## src/rtl/dmem_port_arbiter_pkg.sv

```systemverilog
// Shared definitions for the data-memory port arbiter: port indices, priority
// encoding, response tag layout and the "read = empty write mask" convention.
package dmem_port_arbiter_pkg;

    localparam int   NUM_PORTS = 2;
    localparam int   WE_WIDTH  = 4;
    localparam logic PORT_CPU  = 1'b0;
    localparam logic PORT_DMA  = 1'b1;

    typedef enum logic {
        PRI_CPU = 1'b0,
        PRI_DMA = 1'b1
    } pri_t;

    typedef struct packed {
        logic pending;
        logic owner;
        logic is_read;
    } rsp_tag_t;

    // An access with no byte lanes enabled is a read.
    function automatic logic is_read(input logic [WE_WIDTH-1:0] we);
        return (we == '0);
    endfunction

endpackage

```

## src/rtl/dmem_port_arbiter_if.sv

```systemverilog
// One requester's view of the shared data-memory port: request handshake
// plus the one-cycle-delayed response.
interface dmem_port_arbiter_if
    import dmem_port_arbiter_pkg::*;
#(
    parameter int ADDR_WIDTH = 14,
    parameter int DATA_WIDTH = 32
);
    logic                  valid;
    logic                  ready;
    logic [ADDR_WIDTH-1:0] addr;
    logic [WE_WIDTH-1:0]   we;
    logic [DATA_WIDTH-1:0] wdata;
    logic                  rsp_valid;
    logic [DATA_WIDTH-1:0] rdata;

    modport master (
        output valid, addr, we, wdata,
        input  ready, rsp_valid, rdata
    );

    modport slave (
        input  valid, addr, we, wdata,
        output ready, rsp_valid, rdata
    );
endinterface

```

## src/rtl/dmem_port_arbiter_rr_wait_counter.sv

```systemverilog
// Saturating count of consecutive blocked cycles for the low-priority port;
// once it reaches MAX_WAIT that port takes priority for the next grant.
module rr_wait_counter
    import dmem_port_arbiter_pkg::*;
#(
    parameter int MAX_WAIT = 4
) (
    input  logic       clk,
    input  logic       rst,
    input  logic       req_valid,
    input  logic       req_grant,
    output pri_t       pri,
    output logic [3:0] wait_cnt
);
    localparam logic [3:0] MAX_CNT = 4'(MAX_WAIT);

    always_ff @(posedge clk or posedge rst) begin
        if (rst) begin
            wait_cnt <= '0;
        end else if (!req_valid || req_grant) begin
            wait_cnt <= '0;
        end else if (wait_cnt != MAX_CNT) begin
            wait_cnt <= wait_cnt + 4'd1;
        end
    end

    // Decoded from the registered count, so grant logic never loops back on itself.
    assign pri = (wait_cnt == MAX_CNT) ? PRI_DMA : PRI_CPU;

endmodule

```

## src/rtl/dmem_port_arbiter.sv

```systemverilog
// Shares one byte-write-enabled BRAM port between the CPU memory stage and the
// DMA loader; fixed CPU priority with a bounded-wait override for DMA.
module dmem_port_arbiter
    import dmem_port_arbiter_pkg::*;
#(
    parameter int ADDR_WIDTH = 14,
    parameter int DATA_WIDTH = 32,
    parameter int MAX_WAIT   = 4
) (
    input  logic                  clk,
    input  logic                  rst,
    dmem_port_arbiter_if.slave    cpu,
    dmem_port_arbiter_if.slave    dma,
    output logic                  mem_en,
    output logic [WE_WIDTH-1:0]   mem_we,
    output logic [ADDR_WIDTH-1:0] mem_addr,
    output logic [DATA_WIDTH-1:0] mem_din,
    input  logic [DATA_WIDTH-1:0] mem_dout
);
    logic [NUM_PORTS-1:0]  req_valid;
    logic [NUM_PORTS-1:0]  grant;
    logic [ADDR_WIDTH-1:0] req_addr  [NUM_PORTS];
    logic [WE_WIDTH-1:0]   req_we    [NUM_PORTS];
    logic [DATA_WIDTH-1:0] req_wdata [NUM_PORTS];
    logic [NUM_PORTS-1:0]  rsp_valid;
    logic [DATA_WIDTH-1:0] rsp_rdata [NUM_PORTS];
    pri_t                  pri;
    logic [3:0]            wait_cnt;
    rsp_tag_t              tag_reg;

    assign req_valid[PORT_CPU] = cpu.valid;
    assign req_addr[PORT_CPU]  = cpu.addr;
    assign req_we[PORT_CPU]    = cpu.we;
    assign req_wdata[PORT_CPU] = cpu.wdata;
    assign req_valid[PORT_DMA] = dma.valid;
    assign req_addr[PORT_DMA]  = dma.addr;
    assign req_we[PORT_DMA]    = dma.we;
    assign req_wdata[PORT_DMA] = dma.wdata;

    rr_wait_counter #(
        .MAX_WAIT (MAX_WAIT)
    ) u_wait_counter (
        .clk       (clk),
        .rst       (rst),
        .req_valid (req_valid[PORT_DMA]),
        .req_grant (grant[PORT_DMA]),
        .pri       (pri),
        .wait_cnt  (wait_cnt)
    );

    // A lone requester always wins; contention goes to the priority holder.
    assign grant[PORT_CPU] = req_valid[PORT_CPU] && (!req_valid[PORT_DMA] || pri == PRI_CPU);
    assign grant[PORT_DMA] = req_valid[PORT_DMA] && (!req_valid[PORT_CPU] || pri == PRI_DMA);

    assign cpu.ready = grant[PORT_CPU];
    assign dma.ready = grant[PORT_DMA];

    always_comb begin
        mem_en   = 1'b0;
        mem_we   = '0;
        mem_addr = '0;
        mem_din  = '0;
        if (grant[PORT_CPU]) begin
            mem_en   = 1'b1;
            mem_we   = req_we[PORT_CPU];
            mem_addr = req_addr[PORT_CPU];
            mem_din  = req_wdata[PORT_CPU];
        end else if (grant[PORT_DMA]) begin
            mem_en   = 1'b1;
            mem_we   = req_we[PORT_DMA];
            mem_addr = req_addr[PORT_DMA];
            mem_din  = req_wdata[PORT_DMA];
        end
    end

    // Overwritten every cycle: the BRAM answers exactly one cycle after issue.
    always_ff @(posedge clk or posedge rst) begin
        if (rst) begin
            tag_reg <= '0;
        end else begin
            tag_reg.pending <= |grant;
            tag_reg.owner   <= grant[PORT_DMA] ? PORT_DMA : PORT_CPU;
            tag_reg.is_read <= is_read(mem_we);
        end
    end

    genvar gi;
    generate
        for (gi = 0; gi < NUM_PORTS; gi++) begin : g_rsp
            assign rsp_valid[gi] = tag_reg.pending && (tag_reg.owner == 1'(gi));
            assign rsp_rdata[gi] = (rsp_valid[gi] && tag_reg.is_read) ? mem_dout : '0;
        end
    endgenerate

    assign cpu.rsp_valid = rsp_valid[PORT_CPU];
    assign cpu.rdata     = rsp_rdata[PORT_CPU];
    assign dma.rsp_valid = rsp_valid[PORT_DMA];
    assign dma.rdata     = rsp_rdata[PORT_DMA];

endmodule
```

## src/flat_wrapper.sv

```systemverilog
// flat-port wrapper written by rule: the top's interface ports become plain ports
module dmem_port_arbiter_flat import dmem_port_arbiter_pkg::*;
#(
    parameter int ADDR_WIDTH = 14,
    parameter int DATA_WIDTH = 32,
    parameter int MAX_WAIT   = 4
)
  (clk, rst, mem_en, mem_we, mem_addr, mem_din, mem_dout, cpu_valid, cpu_addr, cpu_we, cpu_wdata, cpu_ready, cpu_rsp_valid, cpu_rdata, dma_valid, dma_addr, dma_we, dma_wdata, dma_ready, dma_rsp_valid, dma_rdata);
  dmem_port_arbiter_if #(.ADDR_WIDTH(ADDR_WIDTH), .DATA_WIDTH(DATA_WIDTH)) cpu_i ();
  dmem_port_arbiter_if #(.ADDR_WIDTH(ADDR_WIDTH), .DATA_WIDTH(DATA_WIDTH)) dma_i ();
  input  logic clk;
  input  logic rst;
  output logic mem_en;
  output logic [WE_WIDTH-1:0] mem_we;
  output logic [ADDR_WIDTH-1:0] mem_addr;
  output logic [DATA_WIDTH-1:0] mem_din;
  input  logic [DATA_WIDTH-1:0] mem_dout;
  input wire logic [$bits(cpu_i.valid)-1:0] cpu_valid;
  input wire logic [$bits(cpu_i.addr)-1:0] cpu_addr;
  input wire logic [$bits(cpu_i.we)-1:0] cpu_we;
  input wire logic [$bits(cpu_i.wdata)-1:0] cpu_wdata;
  output wire logic [$bits(cpu_i.ready)-1:0] cpu_ready;
  output wire logic [$bits(cpu_i.rsp_valid)-1:0] cpu_rsp_valid;
  output wire logic [$bits(cpu_i.rdata)-1:0] cpu_rdata;
  input wire logic [$bits(dma_i.valid)-1:0] dma_valid;
  input wire logic [$bits(dma_i.addr)-1:0] dma_addr;
  input wire logic [$bits(dma_i.we)-1:0] dma_we;
  input wire logic [$bits(dma_i.wdata)-1:0] dma_wdata;
  output wire logic [$bits(dma_i.ready)-1:0] dma_ready;
  output wire logic [$bits(dma_i.rsp_valid)-1:0] dma_rsp_valid;
  output wire logic [$bits(dma_i.rdata)-1:0] dma_rdata;
  assign cpu_i.valid = cpu_valid;
  assign cpu_i.addr = cpu_addr;
  assign cpu_i.we = cpu_we;
  assign cpu_i.wdata = cpu_wdata;
  assign cpu_ready = cpu_i.ready;
  assign cpu_rsp_valid = cpu_i.rsp_valid;
  assign cpu_rdata = cpu_i.rdata;
  assign dma_i.valid = dma_valid;
  assign dma_i.addr = dma_addr;
  assign dma_i.we = dma_we;
  assign dma_i.wdata = dma_wdata;
  assign dma_ready = dma_i.ready;
  assign dma_rsp_valid = dma_i.rsp_valid;
  assign dma_rdata = dma_i.rdata;
  dmem_port_arbiter #(.ADDR_WIDTH(ADDR_WIDTH), .DATA_WIDTH(DATA_WIDTH), .MAX_WAIT(MAX_WAIT)) u_core (.clk(clk), .rst(rst), .cpu(cpu_i), .dma(dma_i), .mem_en(mem_en), .mem_we(mem_we), .mem_addr(mem_addr), .mem_din(mem_din), .mem_dout(mem_dout));
endmodule
```

## config.mk

```make
export PLATFORM = asap7
export DESIGN_NAME = dmem_port_arbiter_flat
export DESIGN_NICKNAME = d
export VERILOG_FILES = /design/src/rtl/dmem_port_arbiter_pkg.sv /design/src/rtl/dmem_port_arbiter_if.sv /design/src/rtl/dmem_port_arbiter_rr_wait_counter.sv /design/src/rtl/dmem_port_arbiter.sv /design/src/flat_wrapper.sv
export SDC_FILE = /design/constraint.sdc
export NUM_CORES = 1
export LEC_CHECK = 0
export BUFFER_PORTS_ARGS = -buffer_cell BUFx2_ASAP7_75t_R
export CORE_ASPECT_RATIO = 0.75
export CORE_MARGIN = 2.5
export CORE_UTILIZATION = 33
export CORNER = WC
export DETAILED_ROUTE_END_ITERATION = 10
export PLACE_DENSITY = 0.88
export SLEW_MARGIN = 20
export SYNTH_ARGS = -nofsm -noshare
export SYNTH_HDL_FRONTEND = slang
export SYNTH_HIERARCHICAL = 1
export SYNTH_MINIMUM_KEEP_SIZE = 0
export SYNTH_SLANG_ARGS = --single-unit
```

## constraint.sdc

```tcl
# times in ps, capacitances in fF
create_clock -name clk -period 730 [get_ports clk]
set_input_delay 146 -clock clk [delete_from_list [all_inputs] [get_ports clk]]
set_output_delay 146 -clock clk [all_outputs]
set_load 0.5 [all_outputs]
```

==> results of run 1 <==
## cell usage in the layout, fill, tap and decap left out, types with 2 or more instances in the layout
cell,n
NOR2x1,2
INVx2,5
AO22x1,31
AND3x1,5
BUFx2,263
OR2x2,3
OR3x1,2
TIEHIx1,7
INVx1,6
AND2x2,66
AO22x2,20
DFFASRHQNx1,7
## final cells by class
class / instances / area (um^2) / share of cell area [%]
repair buffers: 260 / 19.0 / 48.6
clock buffers: 4 / 0.292 / 0.747
flip-flops and latches: 7 / 2.65 / 6.79
well taps: 48 / 1.40 / 3.58
inverters: 11 / 0.554 / 1.42
multi-input cells: 136 / 14.9 / 38.1
tie cells: 7 / 0.306 / 0.784
## cells in the mapped netlist
library cell and count:
OR2x2 3, INVx1 6, BUFx3 12, DFFASRHQNx1 7, AO21x1 1, OA21x2 1, TIEHIx1 2, XNOR2x1 1
AOI21x1 1, NOR3x2 1, AND3x1 5, BUFx2 6, AO22x1 31, AO22x2 20, OR3x1 2, NOR2x1 2
AND2x4 1, XOR2x2 1, AND2x2 66, INVx2 5
## per-layer routing
metal	track usage (%)	wire, um	up-vias
M3	13.3	411	328
M4	16.1	445	86
M7	0	0	-
M2	14.0	363	1267
M1	-	-	1095
M5	6.36	165	2
M6	0	0	2
## through the flow
step                      hold WS (ps)  worst slack, ps
after floorplan                    110              266
after global placement             116              146
after detailed placement           118              133
after CTS                         99.4             68.6
after global routing              97.7             50.1
final                              100             74.1
## report_power, final
part / switching (mW) / internal (mW) / total [mW]
clock network: 0.00306 / 0.00428 / 0.00735
registers: 0.000474 / 0.00664 / 0.00712
logic: 0.0120 / 0.0207 / 0.0333
## path summary, 6_finish.rpt
kind,endpoint,cells past startpoint
setup / recovery,mem_din[5],7
hold / removal,u_core/tag_reg[1],2
setup reg to reg,u_core/tag_reg[0],7
hold reg to reg,u_core/u_wait_counter/wait_cnt[0],1
max in group asynchronous,u_core/u_wait_counter/wait_cnt[0],2
min in group clk,u_core/u_wait_counter/wait_cnt[0],1
## cell families (layout without fill, tap and decap cells)
logic type,after synthesis,count (layout),synth area share (%)
simple gates,80,80,36.9
flops,7,7,13.5
other cells,2,7,0.445
buf+inv,29,275,10.4
compound gates,54,54,37.1
xor+xnor,2,2,1.70
==> impl_metrics.env, run 1 <==
export IMPL_core_um2=57.4
export IMPL_gp_congestion=0.621
export IMPL_crit_chain="INVx2 > OR3x1 > NOR2x1 > OA21x2 > BUFx2 > AO22x1 > BUFx2"
export IMPL_num_nets_final=562
export IMPL_status="complete, no violations"
export IMPL_synth_top_area_share_pct=29.4
export IMPL_timing_final_max_slew_violations=0
export IMPL_yosysSeqAreaShare_pct=13.5
export IMPL_cts_sinks=7
export IMPL_crit_path_start_kind="register"
export IMPL_vdd_drop_max_mv=0.327
export IMPL_finalCriticalPeriod_ps=656
export IMPL_tightest_slew_ps=194
export IMPL_reg2reg_from="u_core/u_wait_counter/wait_cnt[1]"
export IMPL_max_stage_delay_ps=103
export IMPL_slew_headroom_pct=39.5
export IMPL_dpl_instance_area_um2=38.8
export IMPL_max_freq_mhz=1520
export IMPL_wl_per_cell_um=2.93
export IMPL_ios=255
export IMPL_finalSetupViolCount=0
export IMPL_reg2reg_slack_ps=274
export IMPL_fin_area_um2=39.1
export IMPL_tns_ps=0
export IMPL_drc=0
export IMPL_crit_family="compound AO/OA/AOI/OAI gates"
export IMPL_finalCritPeriodShare_pct=89.9
export IMPL_finClkSkew_ps=3.48
export IMPL_power_density_nw_per_um2=1220
export IMPL_fillCellCount=318
export IMPL_largest_register_ffs=4
export IMPL_fp_dieH_um=11.7
export IMPL_dp_hpwl_um=1300
export IMPL_layout_drive_gt1_share_pct=85.2
export IMPL_p_total_uw=47.8
export IMPL_first_iter_violations=78
export IMPL_hold_class="in -> async"
export IMPL_rows=24
export IMPL_power_leakage_nw=577
export IMPL_cp_max_fo=39
export IMPL_antennaDiodeCount=0
export IMPL_hold_buffers=0
export IMPL_die_width_um=13.9
export IMPL_cp_common_cell="BUFx2"
export IMPL_avgSynthCellArea_um2=0.113
export IMPL_cp_slowest_cell="DFFASRHQNx1"
export IMPL_path_buf_inv=3
export IMPL_clock_latency_ps=54
export IMPL_critPathRequiredTime_ps=584
export IMPL_synth_cells=174
export IMPL_rsz0062_at_grt="false"
export IMPL_syn_to_final_growth_pct=98.6
export IMPL_synth_area_leaders="AND2x2 (29%), AO22x1 (21%), AO22x2 (15%), DFFASRHQNx1 (13%), BUFx3 (5.3%)"
export IMPL_cts_buffer_depth=2
export IMPL_post_place_cells=469
export IMPL_drt_first_pass_iters=2
export IMPL_crit_type="reg -> out"
export IMPL_yosys_warnings=34
export IMPL_syn_area_um2=19.7
export IMPL_synth_cell_type_count=20
export IMPL_critical_path_endpoint_type="primary output"
export IMPL_io_buffers=254
export IMPL_grt_remaining_overflow=0
export IMPL_viasPerCell=5.88
export IMPL_htreeDepth=1
export IMPL_finalHoldViolCount=0
export IMPL_crit_start="u_core/u_wait_counter/wait_cnt[1]"
export IMPL_maxCapViolations=0
export IMPL_drtAntennaViolNets=0
export IMPL_drt_wl_total_um=1390
export IMPL_cts_resized=0
export IMPL_grt_max_degree=40
export IMPL_dieArea_um2=163
export IMPL_cts_made_buffers=3
export IMPL_start_util_pct=34.3
export IMPL_grt_pass1_vias=2685
export IMPL_utilization_pct=68.1
export IMPL_clk_pin_slew_ps=22
export IMPL_cts_tree="done"
export IMPL_grt_pass1_wl_um=1870
export IMPL_grt_use_total_pct=9.67
export IMPL_cts_root_buf="BUFx2"
export IMPL_postCtsSetupBuffers=0
export IMPL_synth_seq_cells=7
export IMPL_synth_area_leader_cell="AND2x2"
export IMPL_cp_arrival_ps=510
export IMPL_vias=2780
export IMPL_fin_cells=473
No activity file was read; power rests on OpenSTA's default activity.
==> inputs of run 2 (changes only) <==
Settings changed: RECOVER_POWER from default to 100.
==> impl_metrics.env, run 2 (synthesis gave the netlist of run 1 again) <==
export IMPL_crit_type="reg -> out"
export IMPL_finalSetupViolCount=0
export IMPL_finClkSkew_ps=3.48
export IMPL_htreeDepth=1
export IMPL_status="complete, no violations"
export IMPL_maxCapViolations=0
export IMPL_cts_sinks=7
export IMPL_cts_resized=0
export IMPL_fp_dieH_um=11.7
export IMPL_critPathRequiredTime_ps=584
export IMPL_setup_ws_ps=74.1
export IMPL_layout_drive_gt1_share_pct=83.8
export IMPL_crit_family="compound AO/OA/AOI/OAI gates"
export IMPL_drt_wl_total_um=1390
export IMPL_power_density_nw_per_um2=1220
export IMPL_timing_hold_ws_ps=100
export IMPL_gp_congestion=0.621
export IMPL_crit_path_start_kind="register"
export IMPL_rr_worst_depth=7
export IMPL_slew_headroom_pct=41.1
export IMPL_vdd_drop_max_mv=0.326
export IMPL_num_nets_final=562
export IMPL_max_stage_delay_ps=103
export IMPL_critical_path_endpoint_type="primary output"
export IMPL_cp_common_cell="BUFx2"
export IMPL_start_util_pct=34.3
export IMPL_cts_buffer_depth=2
export IMPL_seq_area_um2=2.65
export IMPL_rows=24
export IMPL_grt_max_degree=40
export IMPL_post_place_cells=469
export IMPL_postCtsSetupBuffers=0
export IMPL_clk_pin_slew_ps=22
export IMPL_drtAntennaViolNets=0
export IMPL_viasPerCell=5.88
export IMPL_cp_slowest_cell="DFFASRHQNx1"
export IMPL_utilization_pct=67.9
export IMPL_clock_latency_ps=54
export IMPL_cts_tree="done"
export IMPL_dieArea_um2=163
export IMPL_cp_arrival_ps=510
export IMPL_tns_ps=0
export IMPL_max_freq_mhz=1520
export IMPL_grt_use_total_pct=9.67
export IMPL_final_common_cell="BUFx2"
export IMPL_ios=255
export IMPL_core_um2=57.4
export IMPL_multiInputGateArea_um2=14.8
export IMPL_fin_cells=473
export IMPL_wl_per_cell_um=2.93
export IMPL_syn_to_final_growth_pct=98.1
export IMPL_drt_first_pass_iters=4
export IMPL_finalHoldViolCount=0
export IMPL_worst_path_stages=7
export IMPL_die_width_um=13.9
export IMPL_tightest_slew_ps=189
export IMPL_drc=0
export IMPL_timing_final_max_slew_violations=0
export IMPL_power_leakage_nw=573
export IMPL_hold_class="in -> async"
export IMPL_first_iter_violations=73
export IMPL_hold_buffers=0
export IMPL_vias=2782
export IMPL_grt_remaining_overflow=0
export IMPL_dp_slack_ps=133
export IMPL_fillCellCount=323
export IMPL_path_buf_inv=3
export IMPL_cts_root_buf="BUFx2"
export IMPL_io_buffers=254
export IMPL_finalCriticalPeriod_ps=656
export IMPL_mostFrequentLayoutCells="BUFx2 (264), AND2x2 (66), AO22x1 (37), AO22x2 (14)"
export IMPL_antennaDiodeCount=0
export IMPL_largest_register_ffs=4
export IMPL_dp_hpwl_um=1300
export IMPL_grt_pass1_vias=2685
export IMPL_finalCritPeriodShare_pct=89.9
export IMPL_rsz0062_at_grt="false"
export IMPL_crit_chain="INVx2 > OR3x1 > NOR2x1 > OA21x2 > BUFx2 > AO22x1 > BUFx2"
export IMPL_grt_pass1_wl_um=1870
export IMPL_cp_max_fo=39
export IMPL_cts_made_buffers=3
-- run 2: changes by cell type in the layout (fill, tap and decap cells not counted) --
cell | previous run | this run
AO22x2 | 20 | 14
BUFx3 | 1 | 0
AO22x1 | 31 | 37
BUFx2 | 263 | 264
-- run 2: report_power, final --
group          internal [mW]  total, mW  switching (mW)
combinational         0.0204     0.0329          0.0120
sequential           0.00664    0.00712        0.000474
clock                0.00428    0.00734         0.00306
-- run 2: final timing paths --
kind	endpoint	slack (ps)	start
max	mem_din[19]	74	u_core/u_wait_counter/wait_cnt[1]
min	u_core/tag_reg[1]	100	rst
max reg2reg	u_core/tag_reg[0]	270	u_core/u_wait_counter/wait_cnt[1]
min reg2reg	u_core/u_wait_counter/wait_cnt[0]	119	u_core/u_wait_counter/wait_cnt[0]
max in group asynchronous	u_core/u_wait_counter/wait_cnt[0]	607	rst
min in group clk	u_core/u_wait_counter/wait_cnt[0]	119	u_core/u_wait_counter/wait_cnt[0]
-- run 2: layout make-up --
type                       instances  share of cell area (%)
multi-input combinational        136                    38.0
clock buffer                       4                   0.749
inverter                          11                    1.42
sequential                         7                    6.81
timing repair buffer             260                    48.7
tap                               48                    3.59
tie                                7                   0.786
-- run 2: per-layer routing --
metal	vias to the layer above	wire [um]	track usage, %
M1	1095	-	-
M6	2	0	0
M3	328	412	13.3
M2	1269	360	14.0
M4	86	446	16.1
M5	2	166	6.36
M7	-	0	0
-- run 2: through the flow --
stage                     instance area (um^2)  power [mW]
after floorplan                           19.9      0.0209
after global placement                    38.8      0.0405
after detailed placement                  38.8      0.0410
after CTS                                 39.1      0.0485
after global routing                      39.0      0.0502
final                                     39.0      0.0474
==> inputs of run 3 (changes only) <==
Settings changed: BUFFER_PORTS_ARGS -buffer_cell BUFx2_ASAP7_75t_R to default, CORE_UTILIZATION 33 to 40, DONT_BUFFER_PORTS from default to 1, PLACE_DENSITY 0.88 to default.
==> impl_metrics.env, run 3 (synthesis gave the netlist of run 1 again) <==
export IMPL_htreeDepth=1
export IMPL_grt_use_total_pct=8.39
export IMPL_reg2reg_slack_ps=256
export IMPL_vdd_drop_max_mv=0.482
export IMPL_ios=255
export IMPL_antennaDiodeCount=0
export IMPL_crit_start="u_core/u_wait_counter/wait_cnt[1]"
export IMPL_mostFrequentLayoutCells="AND2x2 (66), AO22x1 (50), BUFx2 (9), DFFASRHQNx1 (7), TIEHIx1 (7)"
export IMPL_wl_per_cell_um=5.30
export IMPL_crit_chain="INVx2 > OR3x1 > NOR2x1 > OA21x2 > AO22x1"
export IMPL_tns_ps=0
export IMPL_finClkSkew_ps=2.75
export IMPL_crit_path_start_kind="register"
export IMPL_maxCapViolations=0
export IMPL_largest_register_ffs=4
export IMPL_cp_max_fo=54
export IMPL_cp_slowest_cell="OA21x2"
export IMPL_dp_hpwl_um=1060
export IMPL_timing_final_max_slew_violations=0
export IMPL_clock_latency_ps=54
export IMPL_timing_hold_ws_ps=70.2
export IMPL_first_iter_violations=83
export IMPL_cts_root_buf="BUFx2"
export IMPL_core_um2=45.6
export IMPL_finalHoldViolCount=0
export IMPL_gp_congestion=0.588
export IMPL_fin_area_um2=20.0
export IMPL_crit_type="reg -> out"
export IMPL_power_density_nw_per_um2=1420
export IMPL_finalCriticalPeriod_ps=632
export IMPL_tightest_slew_ps=218
export IMPL_drtAntennaViolNets=0
export IMPL_viasPerCell=8.94
export IMPL_start_util_pct=43.1
export IMPL_dieArea_um2=145
export IMPL_timing_rr_end="u_core/tag_reg[0]"
export IMPL_dpl_instance_area_um2=20.2
export IMPL_endpoint="mem_we[3]"
export IMPL_cts_resized=0
export IMPL_reg2reg_from="u_core/u_wait_counter/wait_cnt[1]"
export IMPL_status="complete, no violations"
export IMPL_critical_path_endpoint_type="primary output"
export IMPL_cts_made_buffers=3
export IMPL_grt_max_degree=55
export IMPL_drt_first_pass_iters=4
export IMPL_syn_to_final_growth_pct=1.71
export IMPL_rsz0062_at_grt="false"
export IMPL_layout_drive_gt1_share_pct=51.8
export IMPL_finalSetupViolCount=0
export IMPL_critPathRequiredTime_ps=584
export IMPL_io_buffers=0
export IMPL_p_total_uw=28.4
export IMPL_power_leakage_nw=244
export IMPL_slew_headroom_pct=31.9
export IMPL_grt_pass1_wl_um=1420
export IMPL_postCtsSetupBuffers=0
export IMPL_cp_arrival_ps=486
export IMPL_max_stage_delay_ps=118
export IMPL_rr_worst_depth=6
export IMPL_grt_remaining_overflow=0
export IMPL_dp_slack_ps=162
export IMPL_max_freq_mhz=1580
export IMPL_clk_pin_slew_ps=21
export IMPL_hold_buffers=0
export IMPL_vias=1896
export IMPL_cts_buffer_depth=2
export IMPL_cts_sinks=7
export IMPL_hold_class="in -> async"
export IMPL_num_nets_final=307
export IMPL_drc=0
export IMPL_setup_ws_ps=98.0
export IMPL_finalCritPeriodShare_pct=86.6
export IMPL_cts_tree="done"
export IMPL_rows=21
export IMPL_die_width_um=13.1
export IMPL_drt_wl_total_um=1120
export IMPL_fp_dieH_um=11.1
export IMPL_grt_pass1_vias=1847
export IMPL_final_common_cell="AND2x2"
[run 3: changes by cell type in the layout (fill, tap and decap cells not counted), sizes merged]
cell / delta
BUF: -255
[run 3: report_power, final]
part,switching (mW),internal [mW],total [mW]
Clock,0.00304,0.00428,0.00732
Combinational,0.00712,0.00665,0.0140
Sequential,0.000474,0.00664,0.00713
Total,0.0106,0.0176,0.0284
[run 3: layout make-up]
class	instances	area, um^2
tap	42	1.22
inverter	11	0.554
fill	245	25.6
timing repair buffer	5	0.365
tie	7	0.306
multi-input combinational	136	14.6
clock buffer	4	0.292
sequential	7	2.65
[run 3: worst min path at each step]
stage / startpoint / end / slack, ps / depth (start not counted)
2_1_floorplan: u_core/u_wait_counter/wait_cnt[0] / u_core/u_wait_counter/wait_cnt[0] / 110 / 1
3_3_place_gp: u_core/u_wait_counter/wait_cnt[0] / u_core/u_wait_counter/wait_cnt[0] / 118 / 1
3_5_place_dp: u_core/u_wait_counter/wait_cnt[0] / u_core/u_wait_counter/wait_cnt[0] / 117 / 1
4_1_cts: rst / u_core/tag_reg[2] / 69 / 1
5_1_grt: rst / u_core/tag_reg[0] / 68 / 1
6_report: rst / u_core/tag_reg[1] / 70 / 1
[run 3: critical path, delay by kind of cell (launching register included)]
| kind | cells | cell delay (ps) |
|---|---|---|
| simple gates | 2 | 79 |
| compound gates | 2 | 215 |
| buf+inv | 1 | 21 |
| flops | 1 | 103 |
[run 3: routing by layer]
layer	routed length, um	global-route usage [%]	part of all wire, %	vias up
M1	-	-	-	586
M2	200	8.42	18	816
M3	356	12.0	32	321
M4	314	12.9	28	171
M5	251	10.4	22	2
M6	1	0.126	0.089	0
M7	0	0	0	-
[run 3: per-stage QoR]
| step | util (%) | instances |
|---|---|---|
| after detailed placement | 44.3 | 208 |
| after global routing | 43.8 | 212 |
| after floorplan | - | 179 |
| after global placement | 43.2 | 204 |
| final | 43.8 | 212 |
| after CTS | 45.0 | 212 |
